**src/rtl/sub_word_seq.sv**
```systemverilog
// sub_word_seq: sequential AES SubWord engine.
// Takes one WORD per valid/ready handshake. LANES S-box instances are
// time-shared over STEPS = (WORD/BYTE)/LANES cycles, and the bytes are
// substituted in place in a work register.
// Optional feature macro: SUBWORD_INV_EN adds an inv port and inverse S-box
// tables. The mode is latched at accept and applies to the whole word.
module sub_word_seq #(
   parameter int BYTE  = 8,
   parameter int WORD  = 32,
   parameter int LANES = 1
) (
   input  logic            clk,
   input  logic            rst_n,
   input  logic            in_valid,
   output logic            in_ready,
   input  logic [WORD-1:0] in_word,
`ifdef SUBWORD_INV_EN
   input  logic            inv,
`endif
   output logic            out_valid,
   input  logic            out_ready,
   output logic [WORD-1:0] out_word
);

   localparam int NBYTES = WORD / BYTE;
   localparam int STEPS  = NBYTES / LANES;
   localparam int CW     = (STEPS > 1) ? $clog2(STEPS) : 1;
   localparam logic [CW-1:0] LAST = CW'(STEPS - 1);

   typedef enum logic [1:0] {IDLE, BUSY, DONE} state_t;

   // FIPS-197 forward S-box, indexed by the input byte.
   localparam logic [7:0] SBOX_FWD [256] = '{
      8'h63,8'h7c,8'h77,8'h7b,8'hf2,8'h6b,8'h6f,8'hc5,8'h30,8'h01,8'h67,8'h2b,8'hfe,8'hd7,8'hab,8'h76,
      8'hca,8'h82,8'hc9,8'h7d,8'hfa,8'h59,8'h47,8'hf0,8'had,8'hd4,8'ha2,8'haf,8'h9c,8'ha4,8'h72,8'hc0,
      8'hb7,8'hfd,8'h93,8'h26,8'h36,8'h3f,8'hf7,8'hcc,8'h34,8'ha5,8'he5,8'hf1,8'h71,8'hd8,8'h31,8'h15,
      8'h04,8'hc7,8'h23,8'hc3,8'h18,8'h96,8'h05,8'h9a,8'h07,8'h12,8'h80,8'he2,8'heb,8'h27,8'hb2,8'h75,
      8'h09,8'h83,8'h2c,8'h1a,8'h1b,8'h6e,8'h5a,8'ha0,8'h52,8'h3b,8'hd6,8'hb3,8'h29,8'he3,8'h2f,8'h84,
      8'h53,8'hd1,8'h00,8'hed,8'h20,8'hfc,8'hb1,8'h5b,8'h6a,8'hcb,8'hbe,8'h39,8'h4a,8'h4c,8'h58,8'hcf,
      8'hd0,8'hef,8'haa,8'hfb,8'h43,8'h4d,8'h33,8'h85,8'h45,8'hf9,8'h02,8'h7f,8'h50,8'h3c,8'h9f,8'ha8,
      8'h51,8'ha3,8'h40,8'h8f,8'h92,8'h9d,8'h38,8'hf5,8'hbc,8'hb6,8'hda,8'h21,8'h10,8'hff,8'hf3,8'hd2,
      8'hcd,8'h0c,8'h13,8'hec,8'h5f,8'h97,8'h44,8'h17,8'hc4,8'ha7,8'h7e,8'h3d,8'h64,8'h5d,8'h19,8'h73,
      8'h60,8'h81,8'h4f,8'hdc,8'h22,8'h2a,8'h90,8'h88,8'h46,8'hee,8'hb8,8'h14,8'hde,8'h5e,8'h0b,8'hdb,
      8'he0,8'h32,8'h3a,8'h0a,8'h49,8'h06,8'h24,8'h5c,8'hc2,8'hd3,8'hac,8'h62,8'h91,8'h95,8'he4,8'h79,
      8'he7,8'hc8,8'h37,8'h6d,8'h8d,8'hd5,8'h4e,8'ha9,8'h6c,8'h56,8'hf4,8'hea,8'h65,8'h7a,8'hae,8'h08,
      8'hba,8'h78,8'h25,8'h2e,8'h1c,8'ha6,8'hb4,8'hc6,8'he8,8'hdd,8'h74,8'h1f,8'h4b,8'hbd,8'h8b,8'h8a,
      8'h70,8'h3e,8'hb5,8'h66,8'h48,8'h03,8'hf6,8'h0e,8'h61,8'h35,8'h57,8'hb9,8'h86,8'hc1,8'h1d,8'h9e,
      8'he1,8'hf8,8'h98,8'h11,8'h69,8'hd9,8'h8e,8'h94,8'h9b,8'h1e,8'h87,8'he9,8'hce,8'h55,8'h28,8'hdf,
      8'h8c,8'ha1,8'h89,8'h0d,8'hbf,8'he6,8'h42,8'h68,8'h41,8'h99,8'h2d,8'h0f,8'hb0,8'h54,8'hbb,8'h16
   };

`ifdef SUBWORD_INV_EN
   // FIPS-197 inverse S-box (InvSubBytes), indexed by the input byte.
   localparam logic [7:0] SBOX_INV [256] = '{
      8'h52,8'h09,8'h6a,8'hd5,8'h30,8'h36,8'ha5,8'h38,8'hbf,8'h40,8'ha3,8'h9e,8'h81,8'hf3,8'hd7,8'hfb,
      8'h7c,8'he3,8'h39,8'h82,8'h9b,8'h2f,8'hff,8'h87,8'h34,8'h8e,8'h43,8'h44,8'hc4,8'hde,8'he9,8'hcb,
      8'h54,8'h7b,8'h94,8'h32,8'ha6,8'hc2,8'h23,8'h3d,8'hee,8'h4c,8'h95,8'h0b,8'h42,8'hfa,8'hc3,8'h4e,
      8'h08,8'h2e,8'ha1,8'h66,8'h28,8'hd9,8'h24,8'hb2,8'h76,8'h5b,8'ha2,8'h49,8'h6d,8'h8b,8'hd1,8'h25,
      8'h72,8'hf8,8'hf6,8'h64,8'h86,8'h68,8'h98,8'h16,8'hd4,8'ha4,8'h5c,8'hcc,8'h5d,8'h65,8'hb6,8'h92,
      8'h6c,8'h70,8'h48,8'h50,8'hfd,8'hed,8'hb9,8'hda,8'h5e,8'h15,8'h46,8'h57,8'ha7,8'h8d,8'h9d,8'h84,
      8'h90,8'hd8,8'hab,8'h00,8'h8c,8'hbc,8'hd3,8'h0a,8'hf7,8'he4,8'h58,8'h05,8'hb8,8'hb3,8'h45,8'h06,
      8'hd0,8'h2c,8'h1e,8'h8f,8'hca,8'h3f,8'h0f,8'h02,8'hc1,8'haf,8'hbd,8'h03,8'h01,8'h13,8'h8a,8'h6b,
      8'h3a,8'h91,8'h11,8'h41,8'h4f,8'h67,8'hdc,8'hea,8'h97,8'hf2,8'hcf,8'hce,8'hf0,8'hb4,8'he6,8'h73,
      8'h96,8'hac,8'h74,8'h22,8'he7,8'had,8'h35,8'h85,8'he2,8'hf9,8'h37,8'he8,8'h1c,8'h75,8'hdf,8'h6e,
      8'h47,8'hf1,8'h1a,8'h71,8'h1d,8'h29,8'hc5,8'h89,8'h6f,8'hb7,8'h62,8'h0e,8'haa,8'h18,8'hbe,8'h1b,
      8'hfc,8'h56,8'h3e,8'h4b,8'hc6,8'hd2,8'h79,8'h20,8'h9a,8'hdb,8'hc0,8'hfe,8'h78,8'hcd,8'h5a,8'hf4,
      8'h1f,8'hdd,8'ha8,8'h33,8'h88,8'h07,8'hc7,8'h31,8'hb1,8'h12,8'h10,8'h59,8'h27,8'h80,8'hec,8'h5f,
      8'h60,8'h51,8'h7f,8'ha9,8'h19,8'hb5,8'h4a,8'h0d,8'h2d,8'he5,8'h7a,8'h9f,8'h93,8'hc9,8'h9c,8'hef,
      8'ha0,8'he0,8'h3b,8'h4d,8'hae,8'h2a,8'hf5,8'hb0,8'hc8,8'heb,8'hbb,8'h3c,8'h83,8'h53,8'h99,8'h61,
      8'h17,8'h2b,8'h04,8'h7e,8'hba,8'h77,8'hd6,8'h26,8'he1,8'h69,8'h14,8'h63,8'h55,8'h21,8'h0c,8'h7d
   };
   logic mode;
`endif

   state_t          state, state_nxt;
   logic [CW-1:0]   cnt;
   logic [WORD-1:0] work, sub_word;
   logic [BYTE-1:0] lane_in  [LANES];
   logic [BYTE-1:0] lane_out [LANES];

   assign in_ready  = (state == IDLE);
   assign out_valid = (state == DONE);
   assign out_word  = work;

   // Route the current group of bytes to the shared lanes and look them up.
   always_comb begin
      for (int l = 0; l < LANES; l++) begin
         lane_in[l] = work[(int'(cnt) * LANES + l) * BYTE +: BYTE];
`ifdef SUBWORD_INV_EN
         lane_out[l] = mode ? SBOX_INV[lane_in[l]] : SBOX_FWD[lane_in[l]];
`else
         lane_out[l] = SBOX_FWD[lane_in[l]];
`endif
      end
   end

   // Write the lane results back in place; every other byte holds.
   always_comb begin
      // NOTE: default first so every path assigns the whole word and no latch is inferred.
      sub_word = work;
      for (int i = 0; i < NBYTES; i++) begin
         if (CW'(i / LANES) == cnt) sub_word[i*BYTE +: BYTE] = lane_out[i % LANES];
      end
   end

   // Next-state decode for the handshake FSM.
   always_comb begin
      state_nxt = state;
      case (state)
         IDLE:    if (in_valid)    state_nxt = BUSY;
         BUSY:    if (cnt == LAST) state_nxt = DONE;
         DONE:    if (out_ready)   state_nxt = IDLE;
         default:                  state_nxt = IDLE;
      endcase
   end

   // State register with synchronous active-low reset.
   always_ff @(posedge clk) begin
      // NOTE: reset is sampled on the clock edge only, and state uses <= so all flops update together.
      if (!rst_n) state <= IDLE;
      else        state <= state_nxt;
   end

   // Datapath: load on accept, substitute one group per BUSY cycle.
   always_ff @(posedge clk) begin
      if (!rst_n) begin
         cnt  <= '0;
         work <= '0;
`ifdef SUBWORD_INV_EN
         mode <= 1'b0;
`endif
      end else begin
         case (state)
            IDLE: if (in_valid) begin
               work <= in_word;
               cnt  <= '0;
`ifdef SUBWORD_INV_EN
               mode <= inv;
`endif
            end
            BUSY: begin
               work <= sub_word;
               if (cnt != LAST) cnt <= cnt + CW'(1);
            end
            default: ;
         endcase
      end
   end

endmodule

```
**config.mk**
```make
export PLATFORM = ihp-sg13g2
export DESIGN_NAME = sub_word_seq
export DESIGN_NICKNAME = d
export VERILOG_FILES = /design/src/rtl/sub_word_seq.sv
export SDC_FILE = /design/constraint.sdc
export NUM_CORES = 1
export LEC_CHECK = 0
export ABC_AREA = 1
export BUFFER_PORTS_ARGS = -buffer_cell sg13g2_buf_2
export CELL_PAD_IN_SITES_DETAIL_PLACEMENT = 1
export CELL_PAD_IN_SITES_GLOBAL_PLACEMENT = 1
export CORE_MARGIN = 24
export CORE_UTILIZATION = 35
export CTS_CLUSTER_DIAMETER = 30
export DETAILED_ROUTE_END_ITERATION = 10
export PLACE_DENSITY = 0.65
export RECOVER_POWER = 25
export SYNTH_ARGS = -nofsm -noshare
export SYNTH_HDL_FRONTEND = slang
export SYNTH_SLANG_ARGS = --single-unit
```
**constraint.sdc**
```tcl
create_clock -name clk -period 4 [get_ports clk]
set_clock_uncertainty 0.2 [all_clocks]
set_input_delay 0 -clock clk [delete_from_list [all_inputs] [get_ports clk]]
set_output_delay 0 -clock clk [all_outputs]
set_load 0.1 [all_outputs]
```
After elaboration in Yosys (flattened, before gate mapping)
Memory sizes are Yosys's and may differ from the RTL's.
Index checks and enable logic that the tools add are counted.
{ "word_totals": {"regBits": 36, "romBits": 2048, "out_inout_bits": 34, "mem_count": 1} }
{ "classes": {"addsub": 1, "order_cmp": 1, "eq_ne": 15, "shift": 1, "mux": 15, "n_bitwise": 1, "n_reduce_logical": 9} }
{ "memory_table": {"columns": ["memory", "depth", "width", "read_ports", "rd_clocked_by_memory_dff", "write_ports", "line", "text"], "rows": [
  ["(name not given)", 256, 8, 1, 0, 0, "92", "lane_out[l] = SBOX_FWD[lane_in[l]];"]
]} }
{ "ops": {"columns": ["operator", "count"], "rows": [
  ["32-bit one-hot mux with 2 select lines", 1],
  ["8-bit 2-to-1 mux", 6],
  ["32-bit 2-to-1 mux", 1],
  ["32-bit by 6-bit indexed part select with 8-bit output", 1],
  ["3-bit AND reduction", 6],
  ["2-bit inequality test, second input constant", 8],
  ["2-bit 2-to-1 mux", 5],
  ["9-bit >= comparator, second input constant", 1],
  ["8-bit NOT with 9-bit output", 1],
  ["2-bit one-hot mux with 3 select lines", 1],
  ["2-bit equality test, first input constant", 2],
  ["2-bit equality test, second input constant", 2],
  ["2-bit logical NOT", 2],
  ["2-bit one-hot mux with 2 select lines", 1],
  ["2-bit by 1-bit adder with 2-bit output, second input constant", 1],
  ["1-bit by 2-bit equality test with 1-bit output, first input constant", 1],
  ["2-bit by 1-bit equality test with 1-bit output, second input constant", 1],
  ["2-bit by 1-bit inequality test with 1-bit output, second input constant", 1],
  ["2-bit nonzero test", 1]
]} }

Logic depth before layout (Yosys ltp)
Gate-level depths: netlist (run 1).
{ "logic_depth": {"depth_word": 7, "mapped_depth": 20, "depth_no_buf": 18} }

Least setup slack after synthesis (run 1)
No wires, ideal clock.
{ "synth_timing": {"kind": "register to register", "from": "reg work[18] (netlist: out_word[18])", "to": "reg work[15] (netlist: out_word[15])", "t_arrival_ns": 1.639, "required_ns": 3.676, "setup_slack_ns": 2.037, "stages_incl_launch_ff": 17, "path_buffers": 1, "synth_period_minus_slack_ns": 1.963, "cell_sequence": "dfrbpq_1 nand3_1 inv_1 nor2_1 nand2_1 buf_8 nand2_2 nand2_2 nand2_2 nand2_2 nand3b_1 nand2_1 nand3_1 nor2b_2 nor2b_2 nand2_2 a21oi_2"} }
{ "synth_between": {"elab_chain_len": 7} }
{ "synth_rtl": {"columns": ["element", "line", "text"], "rows": [
  ["start, declared", "77", "logic [WORD-1:0] work, sub_word;"],
  ["start signal, assigned", "135", "work <= in_word;"],
  ["start signal, assigned", "142", "work <= sub_word;"],
  ["32-bit by 6-bit indexed part select with 8-bit output", "88", "lane_in[l] = work[(int'(cnt) * LANES + l) * BYTE +: BYTE];"],
  ["8-bit NOT with 9-bit output (implied by the code)", "92", null],
  ["memory read 256 x 8 bit", null, null],
  ["8-bit 2-to-1 mux (implied by the code) (2 in a row)", "92", null],
  ["8-bit 2-to-1 mux", "102", "if (CW'(i / LANES) == cnt) sub_word[i*BYTE +: BYTE] = lane_out[i % LANES];"],
  ["32-bit one-hot mux with 2 select lines", "133", "case (state)"]
]} }
No other way between the ends. The select of a mux whose other input is x is not followed.
A chain may end at the register's enable or synchronous reset.

Worst setup path in the final report (run 1)
{ "layout_timing": {"from": "reg cnt[1]", "to": "reg work[30] (netlist: out_word[30])"} }
{ "layout_between": {"elab_chain_len": 7, "word_cells_on_any_way": 10, "classes_between": "eq/ne: 2; shift: 1; mux: 4; bitwise: 1; reduce/logical: 1; memory: 1"} }
{ "layout_rtl": {"columns": ["element", "line", "text"], "rows": [
  ["start, declared", "76", "logic [CW-1:0] cnt;"],
  ["start signal, assigned", "143", "if (cnt != LAST) cnt <= cnt + CW'(1);"],
  ["32-bit by 6-bit indexed part select with 8-bit output", "88", null],
  ["8-bit NOT with 9-bit output (implied by the code)", "92", null],
  ["memory read 256 x 8 bit", null, null],
  ["8-bit 2-to-1 mux (implied by the code) (2 in a row)", "92", null],
  ["8-bit 2-to-1 mux", "102", null],
  ["32-bit one-hot mux with 2 select lines", "133", null]
]} }
Parallel ways exist; a longest one is shown, timed or not. The select of a mux whose other input is x is not followed.

==> impl_metrics.tcl, run 1 <==
set metrics [dict create \
    ys_seq_area_share_pct 18.9 \
    hold_viol 0 \
    cts_buffers 9 \
    min_path_type "flop to flop" \
    grt_pass1_vias 6702 \
    r2r-end "out_word[30]$_SDFFE_PN0P_" \
    clkTransAtPathRegs_ns 0.03 \
    relSlewSlack_pct 81.9 \
    slowest_stage "dlygate4sd3_1" \
    synthSimpleGateAreaFrac_pct 45.3 \
    setup_violations 0 \
    cts-root-buf "buf_8" \
    worstPathMaxFanout 8 \
    ys_types 29 \
    drive_above_1_share_pct 18.4 \
    drt-wirelength-per-cell_um 32.9 \
    hold_buffers 35 \
    post-route-drc-count 0 \
    r2r_slack_ns 0.67 \
    place_congestion 0.557 \
    p_total_w 0.00193 \
    post_cts_resized 0 \
    cts.sink_count 36 \
    synth_comb_area_leader "simple AND/OR/NAND/NOR gates" \
    num-fill-cells 2085 \
    synth_flop_cell "dfrbpq_1" \
    startpoint_type "flop" \
    ys_ff_latch 36 \
    layout_min_cycle_time_ns 3.33 \
    whs_ns 0.144 \
    tap_cells 0 \
    io_pins 70 \
    rsz0062_at_grt "false" \
    fin_nets 1053 \
    via_count 6493 \
    syn_to_final_growth_pct 12.6 \
    dieArea_um2 44600 \
    fin_tns_setup_ns 0 \
    hold_start "out_word[20]$_SDFFE_PN0P_" \
    stdcell_area_um2 10500 \
    drv_cap 0 \
    path_cells "buf_1 > buf_1 > nor2_2 > nand2_1 > nand2_1 > nor2_2 > buf_1 > buf_1 > nand2_1 > inv_1 > a21oi_1 > nand2_1 > nand3_1 > nand2_2 > nand2_2 > nand3_1 > nand3_1 > a21oi_1 > dlygate4sd3_1" \
    port-buffer-count 69 \
    critPathCaptureType "flop" \
    die_y_um 211 \
    synth.avg_cell_area_um2 10.9 \
    status "complete, no violations" \
    critPathKind "flop to flop" \
    dpl_worst_slack_ns 1.14 \
    via_per_inst 6.37 \
    syn_area_um2 9310 \
    clockBufferDepth 2 \
    placed_cell_area_um2 9700 \
    n_antenna_cell 0 \
    worst_slack_ns 0.672 \
    vdd_drop_max_uv 5020 \
    cts_tree "built" \
    drv_fanout 0 \
    reg2regPathDepth 19 \
    die_w_um 211 \
    grt_first_pass_wirelength_um 49900 \
    globalRouteOverflowTotal 0 \
    core_um2 25800 \
    insertion_delay_ns 0.18 \
    post-route-period-util_pct 83.2 \
    dp_hpwl_um 27300 \
    worst_pin_slew_ns 0.454 \
    dr.pass1.iters 5 \
    worstPathRequired_ns 3.86 \
    powerDensity_nw_per_um2 184 \
    start_util_pct 36.0 \
    grt_usage_pct 9.86 \
    slew_violations 0 \
    min_to "out_word[20]$_SDFFE_PN0P_" \
    muxShareOfSynthArea_pct 0 \
    synthCells 852 \
    h-tree-depth 3 \
    cts_setup_buffers 0 \
    drtAntennaViolNets 0 \
    routed_wl_um 33500 \
    grt_max_degree 9 \
    antenna_found_initial 0 \
    regToRegStartpoint "cnt[1]$_SDFFE_PN0P_" \
    max_stage_delay_ns 0.38 \
    synth_compound_area_share_pct 22.2 \
    arrival_ns 3.19 \
    fmax_ghz 0.300 \
    min_path_cells 2 \
    synth_xor_area_share_pct 0 \
    yosysWarnings 1 \
    row_count 42 \
    drt_iter0_markers 469 \
    p_leak_nw 896 \
]
==> how the worst max path moves through the flow <==
stage                                      endpoint                 startpoint
after global routing      out_word[30]$_SDFFE_PN0P_        cnt[1]$_SDFFE_PN0P_
after floorplan           out_word[15]$_SDFFE_PN0P_  out_word[18]$_SDFFE_PN0P_
after global placement    out_word[12]$_SDFFE_PN0P_        cnt[1]$_SDFFE_PN0P_
after detailed placement  out_word[30]$_SDFFE_PN0P_        cnt[1]$_SDFFE_PN0P_
after CTS                 out_word[30]$_SDFFE_PN0P_        cnt[1]$_SDFFE_PN0P_
final                     out_word[30]$_SDFFE_PN0P_        cnt[1]$_SDFFE_PN0P_
==> cell type report <==
| class | instances | area (µm²) | area share (%) |
|---|---|---|---|
| clock buffer | 9 | 212 | 2.03 |
| multi-input combinational | 718 | 6280 | 59.9 |
| tie | 36 | 261 | 2.49 |
| sequential | 36 | 1760 | 16.8 |
| timing repair buffer | 169 | 1640 | 15.6 |
| clock inverter | 4 | 21.8 | 0.208 |
| inverter | 47 | 301 | 2.87 |
==> synth_stat cells, types with 3 or more instances <==
cell        n  area [µm²]
nand2_1   226        1640
a21oi_1   122        1110
nand3_1    79         717
nor2_1     76         552
o21ai_1    66         599
nand2_2    63         686
dfrbpq_1   36        1760
inv_1      30         163
buf_8      25         590
nor2_2     25         272
a21oi_2    20         290
inv_2      15         109
nor2b_1    11        99.8
buf_1       7        50.8
buf_2       7        63.5
buf_4       7         102
nand2b_1    7        63.5
nor3_1      7        63.5
nand3b_1    5        63.5
a21o_1      3        38.1
a22oi_1     3        32.5
buf_16      3         136
==> registers in the layout, summed over array words and instances, names as in the netlist <==
signal	count
out_word	32
state	2
cnt	2
==> per-layer routing <==
metal	routed length (µm)	track usage (%)	up-vias
Metal1	-	-	3123
Metal2	16200	23.2	3135
Metal3	15600	16.8	223
Metal4	1560	0.0979	12
Metal5	154	0	-
==> cells by family after synthesis <==
logic type / count (synthesis)
other: 1
buffers and inverters: 97
AOI/OAI and AO/OA: 214
DFF: 36
and+or+nand+nor: 504
==> through the flow <==
stage	std cells	utilization (%)
2_1_floorplan	887	-
3_3_place_gp	971	37.6
3_5_place_dp	971	37.6
4_1_cts	1019	40.7
5_1_grt	1019	40.6
6_report	1019	40.6
==> power breakdown <==
group          internal, W  total, W  switching [W]
registers         0.000533  0.000556      0.0000231
logic             0.000292   0.00110       0.000806
clock network     0.000168  0.000277       0.000108
==> worst max-delay path, delay by kind of cell (launching register included) <==
family / cells / cell delay (ns)
simple gates: 11 / 1.20
compound gates: 2 / 0.25
flops: 1 / 0.18
buf+inv: 6 / 1.38
==> cells in the final DEF, fill, tap and decap left out, drive strengths merged <==
cell         Yosys  layout
nand2          289     289
buf             49     143
a21oi          142     142
nor2           101     101
nand3           79      79
o21ai           66      66
inv             47      51
dfrbpq          36      36
tiehi            1      36
dlygate4sd3      0      35
nor2b           13      13
nor3             7       7
nand2b           7       7
nand3b           5       5
a22oi            3       3
a21o             3       3
nand4            2       2
and2             1       1
(Power assumes the default switching activity.)
==> inputs of run 2 (changes only) <==
- ABC_AREA: 1 -> 0
- PLACE_DENSITY: 0.65 -> 0.66
- clock period: 4 -> 2.85 ns (I/O delays scaled with it)
==> impl_metrics.tcl, run 2 <==
set metrics [dict create \
    grt_first_pass_wirelength_um 59800 \
    cts_buffers 9 \
    ys_ff_latch 36 \
    via_per_inst 7.42 \
    synth_top_cell_by_area "dfrbpq_1" \
    worstPathMaxFanout 8 \
    status "complete, no violations" \
    layout_commonest_cell "buf_1" \
    post-route-drc-count 0 \
    startpoint_type "flop" \
    fin_nets 1079 \
    cts.sink_count 36 \
    grt_pass1_vias 7762 \
    yosysTopAreaCellShare_pct 17.4 \
    drv_cap 0 \
    placed_cell_area_um2 10900 \
    row_count 44 \
    routed_wl_um 40900 \
    fin_cells 1045 \
    dpl_worst_slack_ns 0.169 \
    cts_tree "built" \
    yosys-top-cells-count "142 x o21ai_1, 98 x a21oi_1, 52 x nor2_1" \
    min_path_type "flop to flop" \
    start_util_pct 35.9 \
    antenna_found_initial 0 \
    n_antenna_cell 0 \
    largest_register_ffs 32 \
    min_path_cells 2 \
    synthCells 853 \
    stdcell_area_um2 11700 \
    die_y_um 218 \
    insertion_delay_ns 0.18 \
    ys_types 36 \
    globalRouteOverflowTotal 0 \
    clkTransAtPathRegs_ns 0.03 \
    clockBufferDepth 2 \
    dr.pass1.iters 5 \
    drive_above_1_share_pct 9.47 \
    cts-root-buf "buf_8" \
    core_um2 28300 \
    tap_cells 0 \
    synth.avg_cell_area_um2 11.9 \
    critPathKind "flop to flop" \
    h-tree-depth 3 \
    powerDensity_nw_per_um2 243 \
    synth_area_leaders "dfrbpq_1 17%, o21ai_1 13%, a21oi_1 8.8%" \
    drv_fanout 0 \
    worst_slack_ns 0.145 \
    setup_violations 0 \
    grt_usage_pct 11.1 \
    worst_pin_slew_ns 0.557 \
    yosysWarnings 1 \
    place_congestion 0.608 \
    syn_to_final_growth_pct 14.9 \
    critPathCaptureType "flop" \
    fmax_ghz 0.370 \
    die_w_um 218 \
    post-route-period-util_pct 94.9 \
    reg2regPathDepth 10 \
    dp_hpwl_um 31900 \
    place_inst 996 \
    hold_viol 0 \
    drt-wirelength-per-cell_um 39.1 \
    arrival_ns 2.54 \
    dieArea_um2 47600 \
    layout_min_cycle_time_ns 2.71 \
    via_count 7753 \
    grt_max_degree 9 \
    relSlewSlack_pct 77.8 \
    rsz0062_at_grt "false" \
    io_pins 70 \
    synthMostInstantiatedCell "o21ai_1" \
    vdd_drop_max_uv 5700 \
    worstPathRequired_ns 2.68 \
    p_leak_nw 976 \
    syn_area_um2 10100 \
    drt_iter0_markers 863 \
    slew_violations 0 \
    final_cell_mix "153 x buf_1, 142 x o21ai_1, 98 x a21oi_1" \
    fin_tns_setup_ns 0 \
    synth_flop_cell "dfrbpq_1" \
    drtAntennaViolNets 0 \
    num-fill-cells 2227 \
    ys_seq_area_share_pct 17.4 \
    port-buffer-count 69 \
]
## run 2: worst max-delay path, stage by stage (launching register included)
cell and delay (ns):
dfrbpq_1 0.31, buf_1 0.20, mux4_1 0.31, buf_1 0.16
nor2b_1 0.43, buf_1 0.21, a22oi_1 0.09, and4_1 0.12
nor3_1 0.12, nand3_1 0.25, a21oi_1 0.16
## run 2: per-layer routing
layer | track usage, % | share of wire (%) | vias up | routed length, µm
Metal5 | 0.0509 | 0.87 | - | 355
Metal1 | - | - | 3478 | -
Metal3 | 18.4 | 46 | 479 | 18700
Metal2 | 26.1 | 44 | 3752 | 18200
Metal4 | 0.809 | 8.8 | 44 | 3610
## run 2: cell type report
type,instances,area [µm²],area share [%]
multi-input combinational,674,6860,58.9
timing repair buffer,263,2400,20.6
sequential,36,1770,15.2
tie,36,261,2.24
clock buffer,9,212,1.82
inverter,23,125,1.07
clock inverter,4,21.8,0.187
## run 2: path summary, 6_finish.rpt
| path | slack, ns | to | start |
|---|---|---|---|
| setup reg to reg | 0.14 | out_word[26]$_SDFFE_PN0P_ | cnt[1]$_SDFFE_PN0P_ |
| hold / removal | 0.12 | out_word[24]$_SDFFE_PN0P_ | out_word[24]$_SDFFE_PN0P_ |
| setup / recovery | 0.14 | out_word[26]$_SDFFE_PN0P_ | cnt[1]$_SDFFE_PN0P_ |
| hold reg to reg | 0.12 | out_word[24]$_SDFFE_PN0P_ | out_word[24]$_SDFFE_PN0P_ |
## run 2: power breakdown
group / switching (W) / internal (W) / total, W
combinational: 0.00115 / 0.000508 / 0.00165
sequential: 0.0000378 / 0.000750 / 0.000788
clock: 0.000152 / 0.000236 / 0.000389
## run 2: cells by family (layout without fill, tap and decap cells)
group | Yosys count | count (layout) | synth area share [%]
AOI/OAI and AO/OA | 348 | 348 | 34.8
xor gates and xnor gates | 5 | 5 | 0.716
buffers and inverters | 142 | 299 | 14.9
DFF | 36 | 36 | 17.4
muxes | 12 | 12 | 4.51
other | 1 | 36 | 0.0716
and+or+nand+nor | 309 | 309 | 27.6
## run 2: per-stage QoR
| stage | total power [W] | util (%) | hold slack [ns] |
|---|---|---|---|
| CTS | 0.00277 | 41.3 | 0.118 |
| global placement | 0.00236 | 38.4 | 0.0169 |
| floorplan | 0.00192 | - | -0.0598 |
| finish | 0.00283 | 41.2 | 0.121 |
| detailed placement | 0.00235 | 38.4 | 0.0193 |
| global route | 0.00296 | 41.2 | 0.143 |
## run 2: what timing repair did
action / 4_1_cts / 5_1_grt
resized for setup: 0 / 1
endpoints found under the setup margin: 0 / 12
setup buffers: 0 / 1
hold buffers: 35 / 0
endpoints found under the hold margin: 36 / 0
==> inputs of run 3 (changes only) <==
- CELL_PAD_IN_SITES_DETAIL_PLACEMENT: 1 -> 0
==> impl_metrics.tcl, run 3 (synthesis results as in run 2) <==
set metrics [dict create \
    fin_nets 1079 \
    wl_metal3_um 17500 \
    metal4_length_um 3620 \
    setup_violations 0 \
    p_clk_share_pct 13.9 \
    critPathKind "flop to flop" \
    die_w_um 218 \
    whs_ns 0.114 \
    drv_fanout 0 \
    port-buffer-count 69 \
    min_path_type "flop to flop" \
    p_leak_nw 1070 \
    cts_tree "built" \
    slowest_stage "nor2b_1" \
    path_cells "buf_1 > mux4_1 > buf_1 > nor2b_1 > buf_1 > a22oi_1 > and4_1 > nor3_1 > nand3_1 > a21oi_1" \
    grt_max_degree 9 \
    fmax_ghz 0.365 \
    clkTransAtPathRegs_ns 0.03 \
    n_antenna_cell 0 \
    dieArea_um2 47600 \
    path_delay_family "simple AND/OR/NAND/NOR gates" \
    num-fill-cells 1921 \
    wl_metal2_um 16300 \
    cp_num_buf_inv 3 \
    p_int_w 0.00149 \
    drt_iter0_markers 825 \
    die_y_um 218 \
    final_cell_mix "152 x buf_1, 142 x o21ai_1, 98 x a21oi_1" \
    cts.sink_count 36 \
    post-route-period-util_pct 96.2 \
    cts-root-buf "buf_8" \
    seqPwrFrac_pct 28.0 \
    core_um2 28300 \
    worstPathMaxFanout 8 \
    grt_pass1_vias 7437 \
    worstPathRequired_ns 2.70 \
    arrival_ns 2.59 \
    grt_first_pass_wirelength_um 55600 \
    grt_usage_pct 10.3 \
    insertion_delay_ns 0.18 \
    hold_viol 0 \
    io_pins 70 \
    startpoint_type "flop" \
    sw_frac_of_total_pct 46.7 \
    powerDensity_nw_per_um2 241 \
    drv_cap 0 \
    slew_violations 0 \
    critPathCaptureType "flop" \
    drtAntennaViolNets 0 \
    drive_above_1_share_pct 9.47 \
    largest_register_ffs 32 \
    fin_tns_setup_ns 0 \
    place_congestion 0.608 \
    layout_commonest_cell "buf_1" \
    cp_common_cell "buf_1" \
    dp_hpwl_um 30000 \
    via_per_inst 7.42 \
    drt-wirelength-per-cell_um 36.3 \
    cts_buffers 9 \
    max_stage_delay_ns 0.49 \
    syn_to_final_growth_pct 14.9 \
    antenna_found_initial 0 \
    vdd_drop_max_uv 6560 \
    tap_cells 0 \
    dr.pass1.iters 5 \
    row_count 44 \
    via_count 7755 \
    post-route-drc-count 0 \
    h-tree-depth 3 \
    p_comb_share_pct 58.1 \
    rsz0062_at_grt "false" \
    worst_pin_slew_ns 0.574 \
    status "complete, no violations" \
    globalRouteOverflowTotal 0 \
    routed_wl_um 37900 \
    relSlewSlack_pct 77.1 \
    layout_min_cycle_time_ns 2.74 \
    clockBufferDepth 2 \
    start_util_pct 35.9 \
    p_switching_w 0.00131 \
]
==> run 3: changes by cell type in the layout (fill, tap and decap cells not counted) <==
cell / change
buf_1: -1
buf_2: +1
dfrbpq_1: +1
dfrbpq_2: -1
==> run 3: path summary, 6_finish.rpt <==
path / from / to / slack [ns] / cells after the start
worst min register to register: out_word[16]$_SDFFE_PN0P_ / out_word[16]$_SDFFE_PN0P_ / 0.11 / 2
worst max register to register: cnt[1]$_SDFFE_PN0P_ / out_word[2]$_SDFFE_PN0P_ / 0.11 / 10
worst min-delay path: out_word[16]$_SDFFE_PN0P_ / out_word[16]$_SDFFE_PN0P_ / 0.11 / 2
worst max-delay path: cnt[1]$_SDFFE_PN0P_ / out_word[2]$_SDFFE_PN0P_ / 0.11 / 10
==> run 3: repair_timing <==
action / in CTS / in global routing
hold buffers: 35 / 0
setup buffers: 0 / 1
setup endpoints to repair: 0 / 1
resized for setup: 0 / 0
endpoints found under the hold margin: 36 / 0
==> run 3: layout make-up <==
class | count | area, µm² | share of cell area (%)
Clock inverter | 4 | 21.8 | 0.187
Clock buffer | 9 | 212 | 1.82
Sequential cell | 36 | 1760 | 15.1
Inverter | 23 | 125 | 1.07
Multi-Input combinational cell | 674 | 6860 | 58.9
Tie cell | 36 | 261 | 2.24
Timing Repair Buffer | 263 | 2400 | 20.6
==> run 3: tightest hold or removal path, stage by stage (launching register included) <==
cell and delay [ns]:
dfrbpq_1 0.19, nand3_1 0.05, o21ai_1 0.04
==> run 3: power by group through the flow <==
stage | Combinational, W | Clock (W) | Sequential [W]
finish | 0.00163 | 0.000389 | 0.000786
global route | 0.00172 | 0.000412 | 0.000791
CTS | 0.00157 | 0.000391 | 0.000787
detailed placement | 0.00153 | 0 | 0.000793
global placement | 0.00156 | 0 | 0.000793
floorplan | 0.000982 | 0 | 0.000942
==> run 3: layer usage <==
| layer | vias up | global-route usage [%] | part of all wire [%] |
|---|---|---|---|
| Metal5 | - | 0.189 | 1.3 |
| Metal4 | 43 | 0.919 | 9.6 |
| Metal3 | 559 | 17.2 | 46 |
| Metal2 | 3675 | 23.5 | 43 |
| Metal1 | 3478 | - | - |
==> run 3: through the flow <==
stage               setup slack [ns]  cells  instance area, µm²  power (W)  util (%)
floorplan                      0.742    888               10400    0.00192         -
global route                0.000887   1045               11700    0.00292      41.2
detailed placement             0.189    996               10900    0.00232      38.4
CTS                            0.171   1044               11700    0.00274      41.3
finish                         0.107   1045               11700    0.00280      41.2
global placement               0.175    996               10900    0.00236      38.4
